--- config.mk ---
export PLATFORM = ihp-sg13g2
export DESIGN_NAME = eth_framer_v2
export DESIGN_NICKNAME = d
export VERILOG_FILES = /design/src/rtl/eth_framer_v2.sv
export SDC_FILE = /design/constraint.sdc
export NUM_CORES = 1
export LEC_CHECK = 0
export BUFFER_PORTS_ARGS = -buffer_cell sg13g2_buf_1
export CORE_ASPECT_RATIO = 0.7
export CORE_UTILIZATION = 35
export DETAILED_ROUTE_END_ITERATION = 16
export PLACE_DENSITY = 0.58
export SLEW_MARGIN = 40
export SYNTH_ARGS = -nofsm -noshare
export SYNTH_HDL_FRONTEND = slang
export SYNTH_SLANG_ARGS = --single-unit
--- constraint.sdc ---
create_clock -name clk -period 2.3 [get_ports clk]
set_input_delay 0.115 -clock clk [delete_from_list [all_inputs] [get_ports clk]]
set_output_delay 0.115 -clock clk [all_outputs]
set_load 0.02 [all_outputs]
--- src/rtl/eth_framer_v2.sv ---
// Byte-wide Ethernet II transmit framer built around a single state machine.
// Define ETH_FRAMER_VLAN_EN to insert an 802.1Q tag (vlan_tci) after the source MAC.
module eth_framer_v2 #(
   parameter int PREAMBLE_OCTETS    = 7,
   parameter int MIN_PAYLOAD_OCTETS = 46,
   parameter int IFG_OCTETS         = 12
) (
   input  logic        clk,
   input  logic        sresetn,
   input  logic [47:0] src_mac,
   input  logic [47:0] dst_mac,
   input  logic [15:0] ethertype,
`ifdef ETH_FRAMER_VLAN_EN
   input  logic [15:0] vlan_tci,
`endif
   output logic        payload_axis_tready,
   input  logic        payload_axis_tvalid,
   input  logic        payload_axis_tlast,
   input  logic [7:0]  payload_axis_tdata,
   input  logic        out_axis_tready,
   output logic        out_axis_tvalid,
   output logic        out_axis_tlast,
   output logic [7:0]  out_axis_tdata
);

`ifdef ETH_FRAMER_VLAN_EN
   localparam int HDR_BYTES = 18;
`else
   localparam int HDR_BYTES = 14;
`endif
   localparam int          HDR_W    = HDR_BYTES * 8;
   localparam logic [15:0] PRE_LAST = 16'(PREAMBLE_OCTETS - 1);
   localparam logic [15:0] IFG_LAST = 16'(IFG_OCTETS - 1);
   localparam logic [15:0] MIN_PAY  = 16'(MIN_PAYLOAD_OCTETS);

   typedef enum logic [3:0] {
      IDLE,
      PRE,
      SFD,
      DST,
      SRC,
`ifdef ETH_FRAMER_VLAN_EN
      VLAN,
`endif
      TYPE,
      PAYLOAD,
      PAD,
      FCS,
      IFG
   } state_t;

   state_t           state;
   state_t           seg_next;
   logic [15:0]      cnt;
   logic [15:0]      seg_last;
   logic [15:0]      pay_cnt;
   logic [15:0]      pay_inc;
   logic [31:0]      crc;
   logic [31:0]      crc_upd;
   logic [31:0]      fcs;
   logic [HDR_W-1:0] hdr;
   logic [7:0]       data_r;
   logic             valid_r;
   logic             last_r;
   logic             in_payload;
   logic             fire;
   logic             crc_en;

   // Reflected CRC-32 (poly 0x04C11DB7), one byte per call.
   function automatic logic [31:0] crc_next(input logic [31:0] c, input logic [7:0] b);
      logic [31:0] r;
      r = c ^ {24'd0, b};
      for (int i = 0; i < 8; i++)
         r = r[0] ? ((r >> 1) ^ 32'hEDB88320) : (r >> 1);
      return r;
   endfunction

   assign in_payload          = (state == PAYLOAD);
   assign out_axis_tvalid     = in_payload ? payload_axis_tvalid : valid_r;
   assign out_axis_tdata      = in_payload ? payload_axis_tdata  : data_r;
   assign out_axis_tlast      = in_payload ? 1'b0 : last_r;
   assign payload_axis_tready = in_payload & out_axis_tready;

   assign fire    = out_axis_tvalid & out_axis_tready;
   assign crc_en  = fire & !(state inside {IDLE, PRE, SFD, FCS, IFG});
   assign crc_upd = crc_en ? crc_next(crc, out_axis_tdata) : crc;
   assign fcs     = ~crc_upd;
   assign pay_inc = (pay_cnt == 16'hFFFF) ? pay_cnt : pay_cnt + 16'd1;

   // Length and successor of each header segment.
   always_comb begin
      seg_last = 16'd5;
      seg_next = SRC;
      case (state)
         SRC: begin
            seg_last = 16'd5;
`ifdef ETH_FRAMER_VLAN_EN
            seg_next = VLAN;
`else
            seg_next = TYPE;
`endif
         end
`ifdef ETH_FRAMER_VLAN_EN
         VLAN: begin
            seg_last = 16'd3;
            seg_next = TYPE;
         end
`endif
         TYPE: begin
            seg_last = 16'd1;
            seg_next = PAYLOAD;
         end
         default: begin
            seg_last = 16'd5;
            seg_next = SRC;
         end
      endcase
   end

   always_ff @(posedge clk) begin
      if (!sresetn) begin
         state   <= IDLE;
         cnt     <= '0;
         pay_cnt <= '0;
         crc     <= '0;
         data_r  <= '0;
         valid_r <= 1'b0;
         last_r  <= 1'b0;
      end else begin
         crc <= crc_upd;
         case (state)
            IDLE: begin
               if (payload_axis_tvalid) begin
                  state   <= PRE;
                  cnt     <= '0;
                  pay_cnt <= '0;
                  crc     <= '1;
`ifdef ETH_FRAMER_VLAN_EN
                  hdr     <= {dst_mac, src_mac, 16'h8100, vlan_tci, ethertype};
`else
                  hdr     <= {dst_mac, src_mac, ethertype};
`endif
                  data_r  <= 8'h55;
                  valid_r <= 1'b1;
                  last_r  <= 1'b0;
               end
            end
            PRE: begin
               if (fire) begin
                  if (cnt == PRE_LAST) begin
                     state  <= SFD;
                     cnt    <= '0;
                     data_r <= 8'hD5;
                  end else begin
                     cnt <= cnt + 16'd1;
                  end
               end
            end
            SFD: begin
               if (fire) begin
                  state  <= DST;
                  cnt    <= '0;
                  data_r <= hdr[HDR_W-1 -: 8];
                  hdr    <= hdr << 8;
               end
            end
`ifdef ETH_FRAMER_VLAN_EN
            DST, SRC, VLAN, TYPE: begin
`else
            DST, SRC, TYPE: begin
`endif
               if (fire) begin
                  // hdr always holds the bytes still to be presented after data_r
                  if (!(state == TYPE && cnt == 16'd1)) begin
                     data_r <= hdr[HDR_W-1 -: 8];
                     hdr    <= hdr << 8;
                  end
                  if (cnt == seg_last) begin
                     state <= seg_next;
                     cnt   <= '0;
                  end else begin
                     cnt <= cnt + 16'd1;
                  end
               end
            end
            PAYLOAD: begin
               if (fire) begin
                  pay_cnt <= pay_inc;
                  if (payload_axis_tlast) begin
                     valid_r <= 1'b1;
                     cnt     <= '0;
                     if (pay_inc < MIN_PAY) begin
                        state  <= PAD;
                        data_r <= 8'h00;
                     end else begin
                        state  <= FCS;
                        data_r <= fcs[7:0];
                     end
                  end
               end
            end
            PAD: begin
               if (fire) begin
                  pay_cnt <= pay_inc;
                  if (pay_inc >= MIN_PAY) begin
                     state  <= FCS;
                     cnt    <= '0;
                     data_r <= fcs[7:0];
                  end
               end
            end
            FCS: begin
               if (fire) begin
                  if (cnt == 16'd3) begin
                     state   <= (IFG_OCTETS == 0) ? IDLE : IFG;
                     cnt     <= '0;
                     valid_r <= 1'b0;
                     last_r  <= 1'b0;
                  end else begin
                     cnt    <= cnt + 16'd1;
                     last_r <= (cnt == 16'd2);
                     case (cnt[1:0])
                        2'd0:    data_r <= fcs[15:8];
                        2'd1:    data_r <= fcs[23:16];
                        default: data_r <= fcs[31:24];
                     endcase
                  end
               end
            end
            IFG: begin
               if (cnt == IFG_LAST) begin
                  state <= IDLE;
                  cnt   <= '0;
               end else begin
                  cnt <= cnt + 16'd1;
               end
            end
            default: state <= IDLE;
         endcase
      end
   end

endmodule
# Yosys cells after proc, flatten, opt, wreduce, memory -nomap -nowiden
# Index checks and enable logic that the tools add are counted.
[word_totals]
regBits = 190
out_inout_bits = 11
[classes]
n_addsub = 2
magnitude_cmp = 2
eq_ne = 33
mux = 78
bitwise_logic = 13
reduce_logical = 20
[ops]
columns = ["cell", "n"]
rows = [
  ["$mux 112", 4],
  ["$mux 32", 11],
  ["$pmux 112 s3", 1],
  ["$mux 16", 15],
  ["$pmux 16 s8", 1],
  ["$mux 8", 14],
  ["$not 13->14", 8],
  ["$mux 4", 14],
  ["$pmux 8 s7", 1],
  ["$add 16x1->16 const B", 2],
  ["$eq 16x2->1 const B", 2],
  ["$not 32->32", 1],
  ["$pmux 16 s2", 1],
  ["$pmux 4 s8", 1],
  ["$xor 32x8->32", 1],
  ["$reduce_and 13->1", 2],
  ["$ne 2x2->1 const B", 11],
  ["$eq 16x1->1 const B", 1],
  ["$eq 16x16->1", 1],
  ["$eq 16x16->1 const B", 1],
  ["$eq 16x3->1 const B", 1],
  ["$eq 16x4->1 const B", 1],
  ["$eq 4x3->1 const B", 4],
  ["$ge 16x6->1 const B", 1],
  ["27 further kinds", 48],
]

# Longest topological paths before layout
# Gate-level depths: netlist of the first run.
[depth]
word_depth = 25
depth_mapped = 13
mapped_depth_nobuf = 8

# Worst setup path after synthesis of the first run
# OpenSTA, ideal clock, no wires.
[synth_path]
path_kind = "reg2reg"
from = "register state[1]"
to = "register crc[24]"
t_arrival_ns = 1.699
required_ns = 2.174
setup_slack_ns = 0.475
path_stages_with_launch = 12
path_buffers = 3
synth_period_minus_slack_ns = 1.825
path_cell_list = "dfrbpq_1 > buf_16 > nor2b_2 > buf_8 > buf_2 > a22oi_1 > nor3_2 > xor2_1 > xor2_1 > xnor2_1 > mux2_1 > a21oi_1"
[synth_via]
elab_chain_len = 19
word_cells_on_any_way = 29
classes_between = "eq/ne (5); mux (13); bitwise (8); reduce/logical (3)"
[synth_rtl]
columns = ["element", "line", "rtl"]
rows = [
  ["from (decl)", "52", "state_t state;"],
  ["from (signal assigned)", "179", "state <= seg_next;"],
  ["from (signal assigned)", "215", "state <= (IFG_OCTETS == 0) ? IDLE : IFG;"],
  ["$eq 4x3->1", "78", "assign in_payload = (state == PAYLOAD);"],
  ["$mux 8", "80", "assign out_axis_tdata = in_payload ? payload_axis_tdata : data_r;"],
  ["$xor 32x8->32", "72", "r = c ^ {24'd0, b};"],
  ["$mux 32", "74", "r = r[0] ? ((r >> 1) ^ 32'hEDB88320) : (r >> 1);"],
  ["$not 13->14 (no source line)", "--", ""],
  ["$mux 32", "74", ""],
  ["$not 13->14 (no source line)", "--", ""],
  ["$mux 32 (2 in series)", "74", ""],
  ["$not 13->14 (no source line)", "--", ""],
  ["$mux 32", "74", ""],
  ["$not 13->14 (no source line)", "--", ""],
  ["$mux 32 (2 in series)", "74", ""],
  ["$not 13->14 (no source line)", "--", ""],
  ["$mux 32", "74", ""],
  ["$mux 32", "86", "assign crc_upd = crc_en ? crc_next(crc, out_axis_tdata) : crc;"],
  ["$mux 32", "133", "if (payload_axis_tvalid) begin"],
  ["$mux 32 *", "131", "case (state)"],
  ["to (signal assigned)", "130", "crc <= crc_upd;"],
  ["to (decl)", "58", "logic [31:0] crc;"],
]
# Every way passes the cells marked *; elsewhere a longest branch is shown, timed or not.
# A chain may end at the register's enable or synchronous reset.

# Worst setup path after layout of the first run
[layout_path]
from = "register state[1]"
to = "register data_r[7]"
[layout_via]
elab_chain_len = 22
word_cells_on_any_way = 59
classes_between = "eq/ne (21); mux (20); bitwise (11); reduce/logical (7)"
[layout_rtl]
columns = ["element", "line", "rtl"]
rows = [
  ["$eq 4x3->1", "78, 131", ""],
  ["$mux 8", "80", ""],
  ["$xor 32x8->32", "72", ""],
  ["$mux 32", "74", ""],
  ["$not 13->14 (no source line)", "--", ""],
  ["$mux 32 (2 in series)", "74", ""],
  ["$not 13->14 (no source line)", "--", ""],
  ["$mux 32", "74", ""],
  ["[... 5 more ...]", "--", ""],
  ["$not 13->14 (no source line)", "--", ""],
  ["$mux 32", "74", ""],
  ["$mux 32", "86", ""],
  ["$not 32->32", "87", "assign fcs = ~crc_upd;"],
  ["$pmux 8 s2", "222", "case (cnt[1:0])"],
  ["$mux 8", "214", "if (cnt == 16'd3) begin"],
  ["$mux 8", "213", "if (fire) begin"],
  ["$pmux 8 s7", "131", ""],
  ["to (signal assigned)", "223", "2'd0: data_r <= fcs[15:8];"],
  ["to (signal assigned)", "224", "2'd1: data_r <= fcs[23:16];"],
  ["to (signal assigned)", "225", "default: data_r <= fcs[31:24];"],
  ["to (decl)", "62", "logic [7:0] data_r;"],
]
# Several ways; a longest one is shown, not always the timed one. The select of a mux whose other input is x is not followed.

==> results of run 1 <==
==> sequential cells by signal, summed over array words and instances, names as in the netlist <==
register  count
hdr         112
crc          32
cnt          16
pay_cnt      16
data_r        8
state         4
last_r        1
valid_r       1
==> layout make-up <==
cell class,instances,area share
repair buffers,300,0.0936
inverters,40,0.00864
clock inverters,2,0.000432
flip-flops and latches,190,0.369
tie cells,190,0.0547
clock buffers,49,0.0882
multi-input cells,1005,0.385
==> placed cells by master (no fill, tap or decap), types with 8 or more instances in the layout <==
cell type / netlist / final
nor3_1: 12 / 12
xor2_1: 41 / 41
and3_1: 9 / 9
mux2_1: 24 / 24
nor2_1: 174 / 174
buf_1: 92 / 275
a21o_1: 13 / 13
o21ai_1: 76 / 76
nand3_1: 31 / 31
and4_1: 12 / 12
a221oi_1: 8 / 8
nand4_1: 14 / 14
and2_1: 120 / 120
a22oi_1: 28 / 28
nand2_1: 53 / 53
buf_16: 1 / 49
buf_2: 13 / 11
xnor2_1: 33 / 33
nor4_1: 16 / 16
nand2b_1: 29 / 29
inv_1: 40 / 42
a21oi_1: 284 / 284
tiehi: 1 / 190
dfrbpq_1: 190 / 190
==> final timing paths <==
check             slack (ns)         to          from
setup / recovery        0.15  data_r[7]      state[1]
hold / removal          0.03     hdr[5]  ethertype[5]
setup reg to reg        0.15  data_r[7]      state[1]
hold reg to reg         0.30    hdr[74]       hdr[74]
==> layer usage <==
metal   routed length, um  GRT usage  vias up
Metal4                756          0       15
Metal5                113  0.0000455        -
Metal1                  -          -     5422
Metal2              22200      0.176     4467
Metal3              22600      0.144      165
==> synthesized netlist by cell type (8+ instances only) <==
cell and number:
buf_1 92, buf_2 13, a221oi_1 8, nor3_1 12
a22oi_1 28, nand3_1 31, o21ai_1 76, a21oi_1 284
a21o_1 13, nand4_1 14, nor2_1 174, nor4_1 16
nand2b_1 29, inv_1 40, and3_1 9, xor2_1 41
and2_1 120, dfrbpq_1 190, nand2_1 53, and4_1 12
mux2_1 24, xnor2_1 33
==> kinds of logic after synthesis <==
group,Yosys count,synth area share
xor gates and xnor gates,74,0.0533
DFF,190,0.462
muxes,24,0.0216
other,1,0.000360
buffers and inverters,151,0.0561
AOI/OAI and AO/OA,409,0.191
and+or+nand+nor,498,0.215
==> per-stage QoR <==
| stage | cell area [um^2] | cells | worst slack (ns) |
|---|---|---|---|
| 3_5_place_dp | 22800 | 1718 | 0.217 |
| 6_report | 25200 | 1776 | 0.151 |
| 3_3_place_gp | 22800 | 1718 | 0.255 |
| 4_1_cts | 25200 | 1776 | 0.202 |
| 2_1_floorplan | 21500 | 1536 | 0.475 |
| 5_1_grt | 25200 | 1776 | 0.00963 |
==> power by group through the flow <==
| stage | Clock, mW | Combinational (mW) | Sequential (mW) |
|---|---|---|---|
| 6_report | 4.32 | 5.16 | 6.57 |
| 5_1_grt | 4.52 | 5.73 | 6.67 |
| 4_1_cts | 4.37 | 5.14 | 6.58 |
| 3_5_place_dp | 0 | 5.08 | 6.61 |
| 3_3_place_gp | 0 | 5.04 | 6.60 |
| 2_1_floorplan | 0 | 3.73 | 6.38 |
==> worst max-delay path, stage by stage (launching register included) <==
cell and delay (ns):
dfrbpq_1 0.21, nor2b_2 0.23, buf_2 0.16, buf_1 0.12, a22oi_1 0.09, nor3_1 0.34, xor2_1 0.33, xnor2_1 0.18
a21oi_1 0.12, a221oi_1 0.16, a21oi_1 0.09
==> flow_summary.yaml, run 1 <==
clocking:
  cts_resized: 0
  cts_root_buf: "buf_16"
  clock_sinks: 190
  path_clk_slew_ns: 0.02
  cts_made_buffers: 49
  cts_tree: "built"
  h-tree-depth: 5
  clock_latency_ns: 0.29
  clock_path_buffers: 3
  cts_setup_buffers: 0
  cts_hold_buffers: 7
synth:
  yosys_warnings: 1
  synth_top_area_cell: "dfrbpq_1"
  syn_area_per_cell_um2: 15.0
  synthDominantCellAreaShare: 0.462
  synth-seq-cells: 190
  syn_area_mm2: 0.0201
  synth_ff_type: "dfrbpq_1"
  synth_area_leaders: "dfrbpq_1, a21oi_1, nor2_1"
  ys_seq_area_frac: 0.462
  synth.distinct_cells: 32
  syn_inst: 1347
finish:
  regArea_mm2: 0.00931
  nNetsFinal: 1901
  fin_util: 0.448
  areaGrowthSynthToFinish_pct: 25.1
  multi_input_area_mm2: 0.00970
  drive_gt1_frac: 0.0417
  num_antenna_cells: 0
  fillers: 3499
sta:
  post-route-min-period_ns: 2.15
  tightest_slew_ns: 0.443
  final.setup_skew_ns: 0.00724
  hold_viol: 0
  relSlewSlack: 0.823
  finalCritPeriodShare: 0.934
  whs_ns: 0.0336
  drv_fanout: 1
  rsz0062_at_grt: "no"
  drv_slew: 0
  fmax_mhz: 465
  setup-violations-final: 0
  fin_tns_setup_ns: 0
global_route:
  antenna_found_initial: 0
  grt_pass1_wl_mm: 70.4
  grt_max_degree: 17
  grt_pass1_vias: 10600
  grt_usage: 0.0793
  grt_overflow: 0
die:
  fp.dieArea_mm2: 0.0758
  coreArea_mm2: 0.0562
  rows: 52
  initial_core_util: 0.358
  fp.dieH_um: 236
  die_w_um: 322
  ioPinCount: 136
  tap_cells: 0
power_and_ir_drop:
  power_mw: 16.1
  leakage_nw: 2060
  cellPowerDensity_mw_per_mm2: 637
  max-vdd-ir-drop_mv: 8.80
  power_frac_clock: 0.269
  p_sw_mw: 4.80
  intPower_mw: 11.2
  p_seq_frac: 0.409
  comb_power_share: 0.322
  switching_share: 0.299
routing:
  firstDrtPassIters: 5
  drc: 0
  vias: 10100
  wl_per_cell_um: 25.7
  final_antenna_net_count: 0
  drt_first_iter_violations: 485
  totalWireLength_mm: 45.7
  viasPerCell: 5.67
setup_path:
  worst-setup-path-type: "reg -> reg"
  rr_worst_depth: 10
  cp_max_fo: 8
  crit_required_ns: 2.46
  cp_data_arrival_time_ns: 2.31
  start_kind: "register"
  endpoint_kind: "register"
status:
  violations: "max-fanout violations"
  status: "finished with violations"
placed_design:
  routabilityCongestion: 0.506
  dp_hpwl_mm: 36.6
  port_buffers: 135
run:
  maxCapViolCount: 0
hold_path:
  whs_path_depth: 3
  min_path_type: "in -> reg"
(Power assumes the default switching activity.)
==> run 2: changes to the inputs <==
--- a/config.mk
+++ b/config.mk
@@ -5,11 +5,11 @@
 export SDC_FILE = /design/constraint.sdc
 export NUM_CORES = 1
 export LEC_CHECK = 0
-export BUFFER_PORTS_ARGS = -buffer_cell sg13g2_buf_1
 export CORE_ASPECT_RATIO = 0.7
 export CORE_UTILIZATION = 35
 export DETAILED_ROUTE_END_ITERATION = 16
-export PLACE_DENSITY = 0.58
+export DONT_BUFFER_PORTS = 1
+export PLACE_DENSITY = 0.55
 export SLEW_MARGIN = 40
 export SYNTH_ARGS = -nofsm -noshare
 export SYNTH_HDL_FRONTEND = slang
==> constraint.sdc (replaced) <==
create_clock -name clk -period 2 [get_ports clk]
set_input_delay 0.1 -clock clk [delete_from_list [all_inputs] [get_ports clk]]
set_output_delay 0.1 -clock clk [all_outputs]
set_load 0.02 [all_outputs]
==> run 2 against run 1 <==
  * The run still ends with max-fanout violations unresolved
  * Global-route usage is 0.20 points higher
  * Sequential power is 15% higher
  * Maximum frequency is 14% higher
  * Clock power is 15% higher
==> flow_summary.yaml, run 2 (synthesis gave the netlist of run 1 again) <==
routing:
  final_antenna_net_count: 0
  wl_per_cell_um: 26.4
  drt_first_iter_violations: 473
  viasPerCell: 5.77
  firstDrtPassIters: 5
  drc: 0
  vias: 10200
  totalWireLength_mm: 46.8
power_and_ir_drop:
  cellPowerDensity_mw_per_mm2: 717
  switching_share: 0.297
  max-vdd-ir-drop_mv: 8.62
  leakage_nw: 2040
  power_frac_clock: 0.265
  p_seq_frac: 0.405
  p_sw_mw: 5.55
  comb_power_share: 0.329
  intPower_mw: 13.2
global_route:
  grt_pass1_wl_mm: 71.6
  grt_overflow: 0
  grt_pass1_vias: 10600
  grt_usage: 0.0813
  antenna_found_initial: 0
  grt_max_degree: 17
finish:
  drive_gt1_frac: 0.0575
  num_antenna_cells: 0
  layout_commonest_cell: "a21oi_1"
  post-route-cell-area_mm2: 0.0261
  top_register: "hdr"
  regArea_mm2: 0.00931
  nNetsFinal: 1899
  largest_reg_flops: 112
  multi_input_area_mm2: 0.00974
  fillers: 3393
  areaGrowthSynthToFinish_pct: 29.5
  biggestRegsByFlops: "hdr (112), crc (32)"
  final_cell_mix: "a21oi_1, dfrbpq_1, tiehi"
die:
  ioPinCount: 136
  initial_core_util: 0.358
  coreArea_mm2: 0.0562
  fp.dieH_um: 236
  die_w_um: 322
  rows: 52
  fp.dieArea_mm2: 0.0758
  tap_cells: 0
sta:
  final.setup_skew_ns: 0.0119
  hold_viol: 0
  post-route-min-period_ns: 1.89
  whs_ns: 0.0252
  fmax_mhz: 529
  relSlewSlack: 0.860
  setup-violations-final: 0
  drv_slew: 0
  finalCritPeriodShare: 0.945
  setup_slack_ns: 0.111
  tightest_slew_ns: 0.351
  drv_fanout: 1
  rsz0062_at_grt: "no"
clocking:
  h-tree-depth: 5
  clock_path_buffers: 3
  cts_made_buffers: 49
  cts_tree: "built"
  path_clk_slew_ns: 0.02
  cts_root_buf: "buf_16"
  clock_latency_ns: 0.30
  clock_sinks: 190
placed_design:
  dpl_cell_area_mm2: 0.0221
  port_buffers: 0
  routabilityCongestion: 0.498
  post-place-ws_ns: -0.0349
  dp_hpwl_mm: 36.4
status:
  status: "finished with violations"
  violations: "max-fanout violations"
run:
  maxCapViolCount: 0
setup_path:
  crit_family: "XOR/XNOR gates"
  endpoint_kind: "register"
  slowest_stage: "xor2_1"
  critPathMaxStageDelay_ns: 0.33
  cp_num_cells: 9
  crit_required_ns: 2.16
  crit_chain: "nor2b_2, buf_2, a22oi_1, nor3_2, xor2_1, xor2_1, a21oi_1, o21ai_1, a21oi_1"
  start_kind: "register"
  cp_max_fo: 8
  rr_worst_depth: 9
  critPathBufInv: 1
  cp_data_arrival_time_ns: 2.05
  worst-setup-path-type: "reg -> reg"
hold_path:
  min_path_type: "in -> reg"
  whs_path_depth: 2
run 2: power by group through the flow:
stage                     clock network, mW  logic, mW  registers (mW)
after detailed placement                  0       5.87            7.62
after floorplan                           0       4.28            7.34
final                                  4.96       6.16            7.58
after global placement                    0       5.85            7.60
after global routing                   5.19       6.88            7.69
after CTS                              5.04       6.05            7.59
run 2: final timing paths:
path                               start        end  slack [ns]
worst max register to register  state[1]  data_r[0]        0.11
worst max-delay path            state[1]  data_r[0]        0.11
worst min-delay path             sresetn    cnt[13]        0.03
worst min register to register    hdr[6]     hdr[6]        0.30
run 2: stage by stage:
step	TNS [ns]	total power [mW]	utilization	cells
2_1_floorplan	0	11.6	-	1536
3_3_place_gp	-0.00176	13.4	0.394	1614
3_5_place_dp	-0.0503	13.5	0.394	1614
4_1_cts	0	18.7	0.462	1762
5_1_grt	0	19.8	0.464	1774
6_report	0	18.7	0.464	1774
run 2: per-layer routing:
metal	routed length, um	part of all wire	GRT usage
Metal3	22400	0.48	0.143
Metal2	23200	0.50	0.185
Metal5	14	0.00030	0
Metal4	1150	0.025	0
run 2: worst register-to-register path, delay by kind of cell, from the launching register on:
kind	cells	stage delay (ns)
buffers and inverters	1	0.16
flip-flops	1	0.21
AND/OR/NAND/NOR	2	0.43
AO/OA/AOI/OAI	4	0.42
XOR/XNOR	2	0.55
run 2: what timing repair did:
item                                    4_1_cts  5_1_grt
endpoints found under the hold margin       111        0
hold buffers                                 97        0
setup buffers                                 0       10
pin swaps                                     0        4
endpoints found under the setup margin       11       50
gates resized for setup                       1       10
run 2: layout make-up:
class / instances / area share
clock buffer: 49 / 0.0852
clock inverter: 2 / 0.000417
inverter: 40 / 0.00834
multi-input combinational: 1005 / 0.373
sequential: 190 / 0.357
tie: 190 / 0.0529
timing repair buffer: 298 / 0.123
==> run 3: changes to the inputs <==
--- a/config.mk
+++ b/config.mk
@@ -5,11 +5,11 @@
 export SDC_FILE = /design/constraint.sdc
 export NUM_CORES = 1
 export LEC_CHECK = 0
+export BUFFER_PORTS_ARGS = -buffer_cell sg13g2_buf_1
 export CORE_ASPECT_RATIO = 0.7
 export CORE_UTILIZATION = 35
 export DETAILED_ROUTE_END_ITERATION = 16
-export DONT_BUFFER_PORTS = 1
-export PLACE_DENSITY = 0.55
+export PLACE_DENSITY = 0.6
 export SLEW_MARGIN = 40
 export SYNTH_ARGS = -nofsm -noshare
 export SYNTH_HDL_FRONTEND = slang
==> constraint.sdc (replaced) <==
create_clock -name clk -period 1.5 [get_ports clk]
set_input_delay 0.075 -clock clk [delete_from_list [all_inputs] [get_ports clk]]
set_output_delay 0.075 -clock clk [all_outputs]
set_load 0.02 [all_outputs]
==> run 3 against run 2 <==
  * The run ends with max-fanout violations, negative setup slack unresolved
  * Routed wire length up 5.3%
  * Non-clock buffer count up 266
  * Flip-flop and latch count unchanged
  * Core utilization up 6.5 points
  * Count of clock-buffer cells in the layout up 1
  * Sequential power up 35%
  * Global-route usage up 0.28 points
  * Critical endpoint is now crc[4]
  * Worst hold slack better by 0.0030 ns
  * Worst setup slack worse by 0.40 ns
  * Clock skew down 0.0055 ns
  * Combinational power up 82%
  * Cell count up 15%
  * Highest routed layer unchanged
==> flow_summary.yaml, run 3 (synthesis gave the netlist of run 1 again) <==
status:
  status: "finished with violations"
  violations: "max-fanout violations, negative setup slack"
sta:
  hold_viol: 0
  drv_fanout: 1
  finalCritPeriodShare: 1.20
  fmax_mhz: 558
  fin_tns_setup_ns: -31.45
  drv_slew: 0
  rsz0062_at_grt: "yes"
  setup-violations-final: 187
  relSlewSlack: 0.897
  final.setup_skew_ns: 0.00644
  setup_slack_ns: -0.294
  tightest_slew_ns: 0.258
  post-route-min-period_ns: 1.79
  whs_ns: 0.0282
routing:
  totalWireLength_mm: 49.3
  firstDrtPassIters: 5
  final_antenna_net_count: 0
  drc: 0
  wl_per_cell_um: 24.1
  vias: 11100
  viasPerCell: 5.44
  drt_first_iter_violations: 513
setup_path:
  crit_family: "buffers and inverters"
  cp-startpoint: "state[1]"
  r2r_start: "state[1]"
  rrSetupSlack_ns: -0.29
  critPathMaxStageDelay_ns: 0.19
  endpoint_kind: "register"
  cp_max_fo: 5
  cp_data_arrival_time_ns: 1.96
  start_kind: "register"
  rr_worst_depth: 12
  crit_top_cell: "buf_2"
  worst-setup-path-type: "reg -> reg"
  slowest_stage: "dfrbpq_2"
  r2r-end: "crc[4]"
  critPathBufInv: 4
  crit_required_ns: 1.66
  crit_chain: "nor2b_2, buf_2, a22oi_1, nor3_2, buf_1, xor2_1, buf_2, xor2_1, xnor2_1, buf_2, mux2_1, a21oi_1"
placed_design:
  post-place-ws_ns: -0.420
  routabilityCongestion: 0.507
  dp_hpwl_mm: 37.7
  port_buffers: 135
clocking:
  clock_path_buffers: 3
  clock_latency_ns: 0.29
  path_clk_slew_ns: 0.02
  cts_root_buf: "buf_16"
  cts_made_buffers: 49
  h-tree-depth: 5
  clock_sinks: 190
  cts_tree: "built"
global_route:
  grt_pass1_wl_mm: 75.7
  grt_overflow: 0
  grt_usage: 0.0841
  antenna_found_initial: 0
  grt_pass1_vias: 11700
  grt_max_degree: 17
finish:
  final_cell_mix: "buf_1, a21oi_1, tiehi"
  layout_commonest_cell: "buf_1"
  largest_reg_flops: 112
  top_register: "hdr"
  areaGrowthSynthToFinish_pct: 47.7
  fillers: 3160
  num_antenna_cells: 0
  nNetsFinal: 2165
  biggestRegsByFlops: "hdr (112), crc (32)"
  drive_gt1_frac: 0.182
die:
  ioPinCount: 136
  fp.dieArea_mm2: 0.0758
  tap_cells: 0
  fp.dieH_um: 236
  rows: 52
  coreArea_mm2: 0.0562
  initial_core_util: 0.358
  die_w_um: 322
power_and_ir_drop:
  power_mw: 28.0
  p_seq_frac: 0.363
  p_sw_mw: 8.35
  max-vdd-ir-drop_mv: 29.7
  comb_power_share: 0.401
  switching_share: 0.298
  cellPowerDensity_mw_per_mm2: 942
  leakage_nw: 1890
  intPower_mw: 19.7
  power_frac_clock: 0.237
hold_path:
  whs_path_depth: 3
  whs_endpoint: "hdr[9]"
  min_from: "ethertype[9]"
  min_path_type: "in -> reg"
run:
  maxCapViolCount: 0
-- run 3: worst max path at each step --
stage | cells past startpoint | end
after detailed placement | 13 | hdr[83]
after floorplan | 11 | crc[24]
after CTS | 13 | data_r[5]
after global placement | 12 | crc[4]
final | 12 | crc[4]
after global routing | 14 | crc[4]
-- run 3: stage by stage --
step / instance area (um^2) / util / cells
2_1_floorplan: 21800 / - / 1536
3_3_place_gp: 24900 / 0.442 / 1904
3_5_place_dp: 24900 / 0.442 / 1907
4_1_cts: 29100 / 0.518 / 2025
5_1_grt: 29800 / 0.529 / 2041
6_report: 29800 / 0.529 / 2041
-- run 3: power by group through the flow --
stage	sequential, mW	clock, mW	combinational [mW]
2_1_floorplan	9.79	0	6.06
3_3_place_gp	10.1	0	9.06
3_5_place_dp	10.1	0	9.17
4_1_cts	10.1	6.69	10.6
5_1_grt	10.3	6.92	12.2
6_report	10.2	6.64	11.2
-- run 3: what timing repair did --
item                       CTS  global route
setup buffers               46            20
hold buffers                24             0
setup endpoints to repair  197           198
pin swaps                   56            53
hold endpoints to repair    24             0
resized for setup          184           105
-- run 3: area by class of cell --
class | instances | area, um^2 | share of cell area
repair buffers | 564 | 6330 | 0.213
inverters | 40 | 218 | 0.00732
clock inverters | 2 | 10.9 | 0.000366
tie cells | 190 | 1380 | 0.0463
multi-input cells | 1005 | 10300 | 0.345
clock buffers | 50 | 2230 | 0.0749
flip-flops and latches | 190 | 9310 | 0.313
-- run 3: worst register-to-register path, stage delays in order (launching register included) --
cell and delay, ns:
dfrbpq_2 0.19, nor2b_2 0.18, buf_2 0.12, a22oi_1 0.08, nor3_2 0.16, buf_1 0.12
xor2_1 0.16, buf_2 0.14, xor2_1 0.13, xnor2_1 0.11, buf_2 0.13, mux2_1 0.11
a21oi_1 0.06
-- run 3: layer usage --
layer | wire, um | global-route usage | vias to the layer above | share of wire
Metal1 | - | - | 5970 | -
Metal2 | 25800 | 0.198 | 4917 | 0.52
Metal3 | 22300 | 0.143 | 212 | 0.45
Metal4 | 1060 | 0.000625 | 11 | 0.021
Metal5 | 84 | 0 | - | 0.0017
